### src/rtl/parity_pkg.sv
// Shared definitions for the parity arbiter: word width, FSM encoding, round-robin helper.
package parity_pkg;

  localparam int unsigned WORD_W = 7;

  typedef enum logic {
    ST_IDLE = 1'b0,
    ST_BUSY = 1'b1
  } state_e;

  // Next index in round-robin order, wrapping at n.
  function automatic int unsigned rr_next(input int unsigned idx, input int unsigned n);
    return (idx + 1 >= n) ? 0 : idx + 1;
  endfunction

endpackage

### src/rtl/parity_core.sv
// Combinational parity of one word (1 = odd number of ones).
module parity_core
  import parity_pkg::*;
(
  input  logic [WORD_W-1:0] word,
  output logic              parity_c
);

  // XOR reduction of the word
  assign parity_c = ^word;

endmodule

### src/rtl/parity_arbiter.sv
// Round-robin arbiter sharing one parity core among NREQ requesters, with a
// registered, backpressured result channel and a saturating odd-parity counter.
module parity_arbiter
  import parity_pkg::*;
#(
  parameter int unsigned NREQ = 4,
  parameter int unsigned IDW  = $clog2(NREQ),
  parameter int unsigned CNTW = 8
) (
  input  logic                   clk,
  input  logic                   reset_n,
  input  logic [NREQ-1:0]        req_valid,
  input  logic [WORD_W*NREQ-1:0] req_word,
  output logic [NREQ-1:0]        req_ready,
  output logic                   out_valid,
  input  logic                   out_ready,
  output logic [WORD_W-1:0]      out_word,
  output logic [IDW-1:0]         out_id,
  output logic                   out_parity,
  output logic [CNTW-1:0]        odd_cnt
);

  localparam logic [IDW:0] NREQ_W = (IDW+1)'(NREQ);

  state_e            state_q, state_d;
  logic [IDW-1:0]    ptr_q, ptr_d;
  logic              out_valid_q, out_valid_d;
  logic [WORD_W-1:0] out_word_q, out_word_d;
  logic [IDW-1:0]    out_id_q, out_id_d;
  logic              out_parity_q, out_parity_d;
  logic [CNTW-1:0]   odd_cnt_q, odd_cnt_d;

  logic              win_found;
  logic [IDW-1:0]    win_idx;
  logic              grant_en;
  logic              accept;
  logic [WORD_W-1:0] grant_word;
  logic              grant_parity;

  // Priority search starting at ptr and wrapping; depends only on valids and ptr
  always_comb begin
    logic [IDW:0] sum;
    win_found = 1'b0;
    win_idx   = '0;
    sum       = '0;
    for (int unsigned k = 0; k < NREQ; k++) begin
      sum = {1'b0, ptr_q} + (IDW+1)'(k);
      if (sum >= NREQ_W) sum = sum - NREQ_W;
      if (!win_found && req_valid[IDW'(sum)]) begin
        win_found = 1'b1;
        win_idx   = IDW'(sum);
      end
    end
  end

  // Grant is possible when idle, or when the held result drains this cycle
  always_comb begin
    grant_en  = (state_q == ST_IDLE) || out_ready;
    req_ready = '0;
    if (grant_en && win_found) req_ready = NREQ'(1) << win_idx;
    accept    = |req_ready;
  end

  // Select the granted requester's word for the shared parity core
  always_comb begin
    grant_word = '0;
    for (int unsigned k = 0; k < NREQ; k++) begin
      if (IDW'(k) == win_idx) grant_word = req_word[k*WORD_W +: WORD_W];
    end
  end

  parity_core u_core (
    .word     (grant_word),
    .parity_c (grant_parity)
  );

  // FSM state register
  always_ff @(posedge clk or negedge reset_n) begin
    if (!reset_n) state_q <= ST_IDLE;
    else          state_q <= state_d;
  end

  // FSM next state: BUSY while a result is held, back to IDLE when it drains with no new word
  always_comb begin
    state_d = state_q;
    case (state_q)
      ST_IDLE: if (accept) state_d = ST_BUSY;
      ST_BUSY: if (out_ready && !accept) state_d = ST_IDLE;
      default: state_d = ST_IDLE;
    endcase
  end

  // Output/datapath next values: latch on accept, drop valid on drain
  always_comb begin
    ptr_d        = ptr_q;
    out_valid_d  = out_valid_q;
    out_word_d   = out_word_q;
    out_id_d     = out_id_q;
    out_parity_d = out_parity_q;
    odd_cnt_d    = odd_cnt_q;
    if (accept) begin
      out_valid_d  = 1'b1;
      out_word_d   = grant_word;
      out_id_d     = win_idx;
      out_parity_d = grant_parity;
      ptr_d        = IDW'(rr_next(32'(win_idx), NREQ));
      if (grant_parity && (odd_cnt_q != {CNTW{1'b1}})) odd_cnt_d = odd_cnt_q + CNTW'(1);
    end else if ((state_q == ST_BUSY) && out_ready) begin
      out_valid_d = 1'b0;
    end
  end

  // Datapath registers
  always_ff @(posedge clk or negedge reset_n) begin
    if (!reset_n) begin
      ptr_q        <= '0;
      out_valid_q  <= 1'b0;
      out_word_q   <= '0;
      out_id_q     <= '0;
      out_parity_q <= 1'b0;
      odd_cnt_q    <= '0;
    end else begin
      ptr_q        <= ptr_d;
      out_valid_q  <= out_valid_d;
      out_word_q   <= out_word_d;
      out_id_q     <= out_id_d;
      out_parity_q <= out_parity_d;
      odd_cnt_q    <= odd_cnt_d;
    end
  end

  assign out_valid  = out_valid_q;
  assign out_word   = out_word_q;
  assign out_id     = out_id_q;
  assign out_parity = out_parity_q;
  assign odd_cnt    = odd_cnt_q;

endmodule

### config.mk
export PLATFORM = asap7
export DESIGN_NAME = parity_arbiter
export DESIGN_NICKNAME = d
export VERILOG_FILES = /design/src/rtl/parity_pkg.sv /design/src/rtl/parity_core.sv /design/src/rtl/parity_arbiter.sv
export SDC_FILE = /design/constraint.sdc
export NUM_CORES = 1
export LEC_CHECK = 0
export CAP_MARGIN = 10
export CORE_MARGIN = 1.5
export CORE_UTILIZATION = 40
export CORNER = WC
export CTS_BUF_LIST = BUFx8_ASAP7_75t_R
export CTS_CLUSTER_SIZE = 30
export DETAILED_ROUTE_END_ITERATION = 12
export DONT_BUFFER_PORTS = 1
export PLACE_DENSITY = 0.56
export REMOVE_ABC_BUFFERS = 1
export SLEW_MARGIN = 20
export SYNTH_ARGS = -nofsm -noshare
export SYNTH_HDL_FRONTEND = slang
export SYNTH_SLANG_ARGS = --single-unit
### constraint.sdc
# times in ps, capacitances in fF
create_clock -name clk -period 1920 [get_ports clk]
set_input_delay 384 -clock clk [delete_from_list [all_inputs] [get_ports clk]]
set_output_delay 384 -clock clk [all_outputs]
set_load 5 [all_outputs]
==> results of run 1 <==
[area by class of cell]
type / instances / area (um^2)
fill: 288 / 29.71
clock buffer: 4 / 0.6998
tie: 22 / 0.9623
sequential: 22 / 8.340
inverter: 26 / 1.152
tap: 54 / 1.575
multi-input combinational: 113 / 13.06
[power breakdown]
part | switching [W] | leakage (nW) | internal (W) | total (W)
registers | 0.00000383 | 57.9 | 0.0000174 | 0.0000213
clock network | 0.00000326 | 13.2 | 0.00000553 | 0.00000880
logic | 0.0000309 | 152 | 0.0000209 | 0.0000520
total | 0.0000380 | 223 | 0.0000438 | 0.0000820
[logic make-up (layout without fill, tap and decap cells)]
logic type,after synthesis,count (layout),share of synthesized area
xor+xnor,13,13,0.09494
simple gates,40,40,0.1524
other cells,1,22,0.001874
flops,22,22,0.3573
buf+inv,35,30,0.08120
compound gates,60,60,0.3123
[routing by layer]
| metal | wire length (um) | vias to the layer above | share of wire | GRT usage |
|---|---|---|---|---|
| M1 | - | 577 | - | - |
| M2 | 170 | 855 | 0.36 | 0.1091 |
| M3 | 208 | 118 | 0.44 | 0.09494 |
| M4 | 75 | 22 | 0.16 | 0.03584 |
| M5 | 20 | 0 | 0.042 | 0.01704 |
| M6 | 0 | 0 | 0 | 0 |
| M7 | 0 | - | 0 | 0 |
[cells in the final DEF (no fill, tap or decap), types with 2 or more instances in the layout]
cell type / instances
INVx1: 25
OR2x2: 2
AO211x2: 6
AO21x1: 13
OA211x2: 14
AOI21x1: 6
TIEHIx1: 22
OAI21x1: 12
OR4x1: 2
AND3x1: 9
XNOR2x1: 9
AND2x2: 13
NAND2x1: 7
BUFx8: 4
OA21x2: 8
OR3x1: 5
XNOR2x2: 4
DFFASRHQNx1: 22
[stage by stage]
| stage | cell area (um^2) | cells |
|---|---|---|
| floorplan | 23.52 | 183 |
| global route | 25.79 | 241 |
| CTS | 25.79 | 241 |
| finish | 25.79 | 241 |
| global placement | 25.09 | 237 |
| detailed placement | 25.09 | 237 |
[registers in the layout, summed over array words and instances (netlist names)]
register,cells
odd_cnt,8
out_word,7
out_id,2
ptr_q,2
out_parity,1
out_valid,1
state_q,1
[how the worst max path moves through the flow]
stage                     cells after the start    startpoint  slack (ps)           end
after detailed placement                      4  req_valid[1]         818  req_ready[0]
after CTS                                     4  req_valid[1]         816  req_ready[0]
final                                         4  req_valid[1]         812  req_ready[2]
after global placement                        4  req_valid[1]         827  req_ready[0]
after global routing                          4  req_valid[1]         795  req_ready[2]
after floorplan                               4  req_valid[1]         853  req_ready[0]
==> run_results.csv, run 1 <==
group,metric,value,unit
synth,syn_area,23.34,um^2
timing,setup_violations,0,
clock_tree,cts.sinks,22,
clock_tree,clock_latency,64,ps
critical_path,cpMaxStageDelayCell,"OAI21x1",
timing,relSlewSlack,0.3831,
layout,num_antenna_cells,0,
place,place.detailed.hpwl,385.9,um
critical_path,cp-start-kind,"primary input",
clock_tree,cts_resized,0,
clock_tree,ctsHoldBuffers,0,
floorplan,num_rows,27,
place,gp_congestion,0.5474,
power,power.leakage,223.0,nW
min_path,hold_depth,1,
route,vias,1572,
route,wirelength,474,um
layout,drive_gt1_frac,0.2781,
timing,skew,2.903,ps
timing,drv_slew,0,
floorplan,initial_core_util,0.4205,
critical_path,timing.rr.start,"ptr_q[0]",
clock_tree,clockBufferDepth,2,
synth,synth_area_leader_cell,"DFFASRHQNx1",
synth,yosys_most_used_dff,"DFFASRHQNx1",
global_route,grt_pass1_wl,753,um
clock_tree,cts_inserted_buffers,3,
critical_path,critPathMaxStageDelay,136,ps
synth,synth_warnings,1,
route,route.detailed.drc,0,
critical_path,rr_worst_depth,9,
timing,period_share,0.5772,
critical_path,worstPathArrival,724,ps
synth,synth_seq_cells,22,
min_path,hold_path_end,"out_id[0]",
floorplan,dieHeight,10.64,um
clock_tree,cts_root_buffer,"BUFx8",
critical_path,cp_data_required_time,1536,ps
route,via_per_inst,6.523,
route,ant_nets,0,
synth,synthMostInstantiatedCell,"INVx1",
global_route,grt_pass1_vias,1494,
power,peakVddDrop,1.017,mV
layout,final_core_utilization,0.4647,
timing,worstMarginPinSlew,197.4,ps
global_route,groute.usage.overall,0.05224,
synth,synthTopCellsByArea,"DFFASRHQNx1 36%, OA211x2 7.0%, XNOR2x1 6.7%, AO211x2 6.0%, OAI21x1 6.0%",
critical_path,worstPathCellList,"INVx1, AOI221x1, OAI21x1, AND3x1",
power,fin_total_pwr,0.00008203,W
timing,setup_tns,0,ps
timing,rsz0062_at_grt,"false",
power,pwr_density_cell,3181,nW/um^2
global_route,overflow,0,
synth,synth_cell_types,24,
critical_path,reg2reg_setup_slack,1184,ps
min_path,worstHoldStart,"out_id[0]",
flow_run,maxCapViolations,0,
route,drtIter0Drc,7,
synth,syn_inst,171,
synth,async_flop_share,1.000,
timing,worst_hold_slack,82.09,ps
synth,syn_avg_cell_area,0.1365,um^2
synth,synthTopCellsByCount,"25 x INVx1, 22 x DFFASRHQNx1, 14 x OA211x2",
layout,synthToLayoutAreaGrowth,10.49,%
critical_path,critPathMaxFanout,15,
floorplan,die_x,10.64,um
place,port_buffers,0,
critical_path,path_delay_family,"compound AO/OA/AOI/OAI gates",
critical_path,rr_endpoint,"odd_cnt[4]",
critical_path,path_buf_inv,1,
min_path,hold_path_class,"reg2reg",
route,wl_per_cell,1.967,um
critical_path,worstSetupPathType,"in2out",
timing,min_period,1108,ps
critical_path,end_kind,"output port",
clock_tree,clk_pin_slew,24,ps
floorplan,core_region_area,55.51,um^2
route,first_pass_iters,4,
floorplan,die_area,113.2,um^2
clock_tree,cts_setup_buffers,0,
synth,yosysSeqAreaShare,0.3573,
timing,hold_viol_final,0,
place,preCtsSetupSlack,817.7,ps
global_route,grt_max_degree,23,
clock_tree,htreeDepth,1,
synth,synth_top_area_frac,0.3573,
timing,max_freq,902.4,MHz
layout,nNetsFinal,223,
status,status,"complete, no violations",
floorplan,io_pins,58,
clock_tree,cts_tree,"built",
timing,fin_ws,811.8,ps
Power figures use the tool's default switching activity.
==> inputs of run 2 (changes only) <==
--- a/config.mk
+++ b/config.mk
@@ -5,6 +5,7 @@
 export SDC_FILE = /design/constraint.sdc
 export NUM_CORES = 1
 export LEC_CHECK = 0
+export ABC_AREA = 1
 export CAP_MARGIN = 10
 export CORE_MARGIN = 1.5
 export CORE_UTILIZATION = 40
==> constraint.sdc (replaced) <==
# times in ps, capacitances in fF
create_clock -name clk -period 1025 [get_ports clk]
set_input_delay 205 -clock clk [delete_from_list [all_inputs] [get_ports clk]]
set_output_delay 205 -clock clk [all_outputs]
set_load 5 [all_outputs]
==> run_results.csv, run 2 <==
group,metric,value,unit
timing,setup_tns,0,ps
synth,yosysSeqAreaShare,0.2461,
floorplan,io_pins,58,
clock_tree,clock_latency,65,ps
critical_path,worstSetupPathType,"reg2reg",
route,ant_nets,0,
clock_tree,ctsHoldBuffers,0,
timing,drv_slew,0,
clock_tree,cts_root_buffer,"BUFx8",
global_route,groute.usage.overall,0.05069,
critical_path,cp-start-kind,"register",
critical_path,crit_top_cell,"NAND2x1",
timing,min_period,886.8,ps
layout,drive_gt1_frac,0.1405,
clock_tree,clk_pin_slew,24,ps
place,placed_area,35.88,um^2
layout,postLayoutCellArea,36.48,um^2
synth,synth_warnings,1,
floorplan,initial_core_util,0.4143,
route,wl_m2,232,um
clock_tree,clockBufferDepth,2,
route,wirelength,608,um
layout,largest_reg_flops,8,
status,status,"complete, no violations",
route,m4_length,57,um
floorplan,die_area,148.9,um^2
synth,synth_area_leader_cell,"DFFASRHQNx1",
floorplan,core_region_area,81.79,um^2
layout,num_antenna_cells,0,
synth,yosys_most_used_dff,"DFFASRHQNx1",
flow_run,maxCapViolations,0,
layout,final_cells,372,
timing,hold_viol_final,0,
synth,syn_avg_cell_area,0.1185,um^2
layout,nNetsFinal,342,
route,m3RoutedLength,256,um
synth,syn_area,33.88,um^2
global_route,overflow,0,
floorplan,num_rows,33,
place,gp_congestion,0.5100,
layout,synthToLayoutAreaGrowth,7.659,%
layout,nFillCells,458,
clock_tree,htreeDepth,1,
floorplan,dieHeight,12.20,um
min_path,hold_path_class,"reg2reg",
layout,final_cell_mix,"59 x NAND2x1, 51 x INVx1, 39 x NOR2x1",
route,vias,2127,
clock_tree,cts_resized,0,
timing,worstMarginPinSlew,172.0,ps
clock_tree,cts_inserted_buffers,3,
clock_tree,cts_tree,"built",
timing,max_freq,1128,MHz
clock_tree,cts_setup_buffers,0,
timing,rsz0062_at_grt,"false",
critical_path,rr_endpoint,"odd_cnt[0]",
timing,relSlewSlack,0.4624,
critical_path,critPathMaxStageDelay,85,ps
layout,final_common_cell,"NAND2x1",
critical_path,worstPathCellList,"BUFx2, INVx6, NAND2x1, AOI21x1, NOR2x1, INVx2, OAI21x1, OAI21x1, INVx2, NOR2x1, AOI22x1, NAND2x1, INVx1, NAND3x1, NAND2x1, INVx1, NAND2x1, AOI21x1, XOR2x1",
min_path,hold_depth,1,
timing,period_share,0.8652,
synth,syn_inst,286,
synth,synth_top_area_frac,0.2461,
critical_path,cpMaxStageDelayCell,"DFFASRHQNx1",
route,wl_per_cell,1.634,um
timing,setup_violations,0,
route,route.detailed.drc,0,
min_path,worstHoldStart,"odd_cnt[7]",
critical_path,reg2reg_setup_slack,138,ps
synth,synthMostInstantiatedCell,"NAND2x1",
critical_path,cp_data_required_time,1060,ps
global_route,grt_pass1_wl,996,um
clock_tree,cts.sinks,22,
floorplan,die_x,12.20,um
timing,skew,3.181,ps
place,port_buffers,0,
synth,synth_cell_types,27,
route,drtIter0Drc,34,
synth,async_flop_share,1.000,
critical_path,timing.rr.start,"ptr_q[0]",
critical_path,worstPathArrival,922,ps
global_route,grt_max_degree,23,
min_path,hold_path_end,"odd_cnt[7]",
place,place_inst,368,
critical_path,critPathMaxFanout,16,
global_route,grt_pass1_vias,2137,
critical_path,rr_worst_depth,19,
synth,synthTopCellsByArea,"DFFASRHQNx1 25%, NAND2x1 15%, NOR2x1 10%, INVx1 6.6%, OAI21x1 6.2%",
place,place.detailed.hpwl,518.7,um
critical_path,end_kind,"register",
synth,synthTopCellsByCount,"59 x NAND2x1, 51 x INVx1, 39 x NOR2x1",
route,via_per_inst,5.718,
synth,synth_seq_cells,22,
route,first_pass_iters,4,
## run 2: cell count changes after synthesis, moves of 9 or more
cell,change
INVx1,+26
OA211x2,-14
NAND2x1,+52
NOR2x1,+38
NAND3x1,+13
XNOR2x1,-9
XOR2x2,+13
## run 2: cell families (layout without fill, tap and decap cells)
group / count (synthesis) / count (layout) / share of synthesized area
XOR/XNOR: 17 / 17 / 0.08133
other: 1 / 22 / 0.001291
AO/OA/AOI/OAI: 46 / 46 / 0.1540
AND/OR/NAND/NOR: 138 / 138 / 0.4131
buffers and inverters: 62 / 61 / 0.1041
flip-flops: 22 / 22 / 0.2461
## run 2: worst max-delay path by stage
stage,from,endpoint,slack (ps),cells past startpoint
finish,ptr_q[0],odd_cnt[0],138,19
global route,ptr_q[0],odd_cnt[1],85,20
CTS,ptr_q[0],odd_cnt[0],134,19
floorplan,ptr_q[0],odd_cnt[0],51,16
global placement,req_valid[3],odd_cnt[0],140,18
detailed placement,req_valid[3],odd_cnt[0],130,18
## run 2: area by class of cell
type,instances,area (um^2),area share
tap,66,1.925,0.05276
multi-input combinational,201,21.97,0.6023
clock buffer,3,0.5249,0.01439
tie,22,0.9623,0.02638
inverter,54,2.464,0.06755
sequential,22,8.340,0.2286
clock inverter,1,0.07290,0.001998
timing repair buffer,3,0.2187,0.005995
## run 2: through the flow
step                hold slack, ps  setup WS (ps)  utilization
global route                 85.27          85.39       0.4460
CTS                          81.68          134.3       0.4460
global placement             81.29          139.6       0.4387
floorplan                    77.60          51.39            -
detailed placement           81.74          129.8       0.4387
finish                       80.25          138.2       0.4460
## run 2: routing by layer
layer	global-route usage	part of all wire
M2	0.1076	0.38
M3	0.09161	0.42
M4	0.02048	0.094
M5	0.03039	0.10
M6	0	0
M7	0	0
## run 2: critical path: cells and delay by family (launching register included)
family | cells | cell delay, ps
and+or+nand+nor | 7 | 232
buffers and inverters | 6 | 269
DFF | 1 | 85
AOI/OAI and AO/OA | 5 | 207
xor gates and xnor gates | 1 | 51
Power of run 2 is not shown: default switching activity piles up to over one toggle a cycle in this logic, so the estimate is an artifact.
==> inputs of run 3 (changes only) <==
--- a/config.mk
+++ b/config.mk
@@ -5,7 +5,6 @@
 export SDC_FILE = /design/constraint.sdc
 export NUM_CORES = 1
 export LEC_CHECK = 0
-export ABC_AREA = 1
 export CAP_MARGIN = 10
 export CORE_MARGIN = 1.5
 export CORE_UTILIZATION = 40
==> run_results.csv, run 3 (synthesized netlist as in run 1, its figures left out) <==
group,metric,value,unit
power,pwr-share-comb,0.644,
power,pwr_density_cell,5855,nW/um^2
route,ant_nets,0,
route,first_pass_iters,4,
route,via_per_inst,6.413,
layout,num_antenna_cells,0,
critical_path,cpMaxStageDelayCell,"OAI21x1",
power,power.leakage,219.7,nW
clock_tree,cts_resized,0,
clock_tree,clock_latency,63,ps
timing,setup_tns,0,ps
status,status,"complete, no violations",
critical_path,cp-start-kind,"primary input",
route,wirelength,477,um
layout,nFillCells,303,
critical_path,end_kind,"output port",
timing,setup_violations,0,
clock_tree,clockBufferDepth,2,
route,wl_m2,180,um
timing,drv_slew,0,
layout,final_common_cell,"INVx1",
global_route,grt_max_degree,23,
layout,final_cell_mix,"25 x INVx1, 22 x DFFASRHQNx1, 22 x TIEHIx1",
place,gp_congestion,0.5585,
power,switching_share,0.4680,
timing,skew,2.476,ps
layout,nNetsFinal,223,
critical_path,critPathMaxFanout,15,
clock_tree,cts_setup_buffers,0,
route,wl_per_cell,1.988,um
critical_path,worstPathCellList,"INVx1, AOI221x1, OAI21x1, AND3x1",
global_route,grt_pass1_vias,1497,
clock_tree,cts_inserted_buffers,3,
clock_tree,cts.sinks,22,
timing,rsz0062_at_grt,"false",
critical_path,critPathMaxStageDelay,132,ps
clock_tree,cts_root_buffer,"BUFx8",
clock_tree,ctsHoldBuffers,0,
timing,worstMarginPinSlew,194.6,ps
clock_tree,htreeDepth,1,
critical_path,path_delay_family,"compound AO/OA/AOI/OAI gates",
power,cell_internal_pwr,0.00007957,W
critical_path,critical_path.startpoint,"req_valid[1]",
place,place.detailed.hpwl,391.2,um
floorplan,core_region_area,55.51,um^2
min_path,hold_path_class,"reg2reg",
global_route,grt_pass1_wl,747,um
floorplan,num_rows,27,
power,seq_power_share,0.265,
timing,max_freq,1336,MHz
layout,synthToLayoutAreaGrowth,9.742,%
place,port_buffers,0,
floorplan,die_x,10.64,um
critical_path,worstPathArrival,543,ps
min_path,worstHoldStart,"out_parity",
layout,largest_reg_flops,8,
route,m4_length,70,um
power,peakVddDrop,1.813,mV
critical_path,path_buf_inv,1,
power,p_switching,0.00007019,W
layout,final_cells,240,
floorplan,die_area,113.2,um^2
route,vias,1539,
clock_tree,clk_pin_slew,22,ps
timing,relSlewSlack,0.3918,
critical_path,timing.rr.start,"ptr_q[0]",
layout,drive_gt1_frac,0.2742,
power,p_clk_frac,0.091,
clock_tree,cts_tree,"built",
route,m3RoutedLength,202,um
global_route,groute.usage.overall,0.05178,
floorplan,io_pins,58,
critical_path,cp_data_required_time,820,ps
route,route.detailed.drc,0,
timing,period_share,0.7301,
route,drtIter0Drc,21,
global_route,overflow,0,
critical_path,worstSetupPathType,"in2out",
timing,min_period,748.3,ps
floorplan,dieHeight,10.64,um
timing,hold_viol_final,0,
flow_run,maxCapViolations,0,
place,place_inst,237,
floorplan,initial_core_util,0.4205,
==> run 3: cell types whose count changed in the layout (fill, tap and decap cells not counted), moves of 8 or more <==
cell,previous run,this run
NAND3x1,13,0
NAND2x1,59,7
OA211x2,0,14
XNOR2x1,0,9
XOR2x2,13,0
OA21x2,0,8
NOR2x1,39,1
INVx1,51,25
==> run 3: power by group through the flow <==
stage,logic [W],registers [W],clock network (W)
after floorplan,0.0000898,0.0000392,0
after global placement,0.0000961,0.0000402,0
after detailed placement,0.0000973,0.0000403,0
after CTS,0.0000976,0.0000399,0.0000139
after global routing,0.000101,0.0000405,0.0000144
final,0.0000966,0.0000397,0.0000137
==> run 3: through the flow <==
stage               instance area [um^2]  utilization  hold slack, ps  total power, W  setup WS (ps)
floorplan                          23.52            -           79.81       0.0001290          257.3
global placement                   25.09       0.4521           82.65       0.0001363          220.1
detailed placement                 25.09       0.4521           84.18       0.0001376          210.4
CTS                                25.62       0.4615           84.20       0.0001514          282.1
global route                       25.62       0.4615           87.43       0.0001564          252.9
finish                             25.62       0.4615           83.05       0.0001500          276.7
==> run 3: worst register-to-register path: stages (launching register included) <==
cell         delay, ps
DFFASRHQNx1        113
AOI221x1           115
OAI21x1            134
AO211x2             77
OAI21x1             23
XNOR2x2             52
XNOR2x1             33
XNOR2x2             64
AND3x1              53
XNOR2x1             35
==> run 3: path summary, 6_finish.rpt <==
kind | to | slack, ps | cells past startpoint
setup reg to reg | odd_cnt[5] | 297 | 9
max in group asynchronous | odd_cnt[7] | 903 | 0
hold reg to reg | out_parity | 83 | 1
setup / recovery | req_ready[0] | 277 | 4
hold / removal | out_parity | 83 | 1
min in group asynchronous | odd_cnt[1] | 108 | 0
==> run 3: final cells by class <==
class / count / area (um^2) / share of cell area
inverters: 26 / 1.152 / 0.04496
flip-flops and latches: 22 / 8.340 / 0.3256
well taps: 54 / 1.575 / 0.06147
multi-input cells: 113 / 13.06 / 0.5100
tie cells: 22 / 0.9623 / 0.03756
clock buffers: 3 / 0.5249 / 0.02049
==> run 3: layer usage <==
metal	vias up	GRT usage	share of wire
M4	24	0.03548	0.15
M5	0	0.01927	0.050
M2	838	0.1045	0.38
M7	-	0	0
M6	0	0	0
M3	100	0.09549	0.42
M1	577	-	-
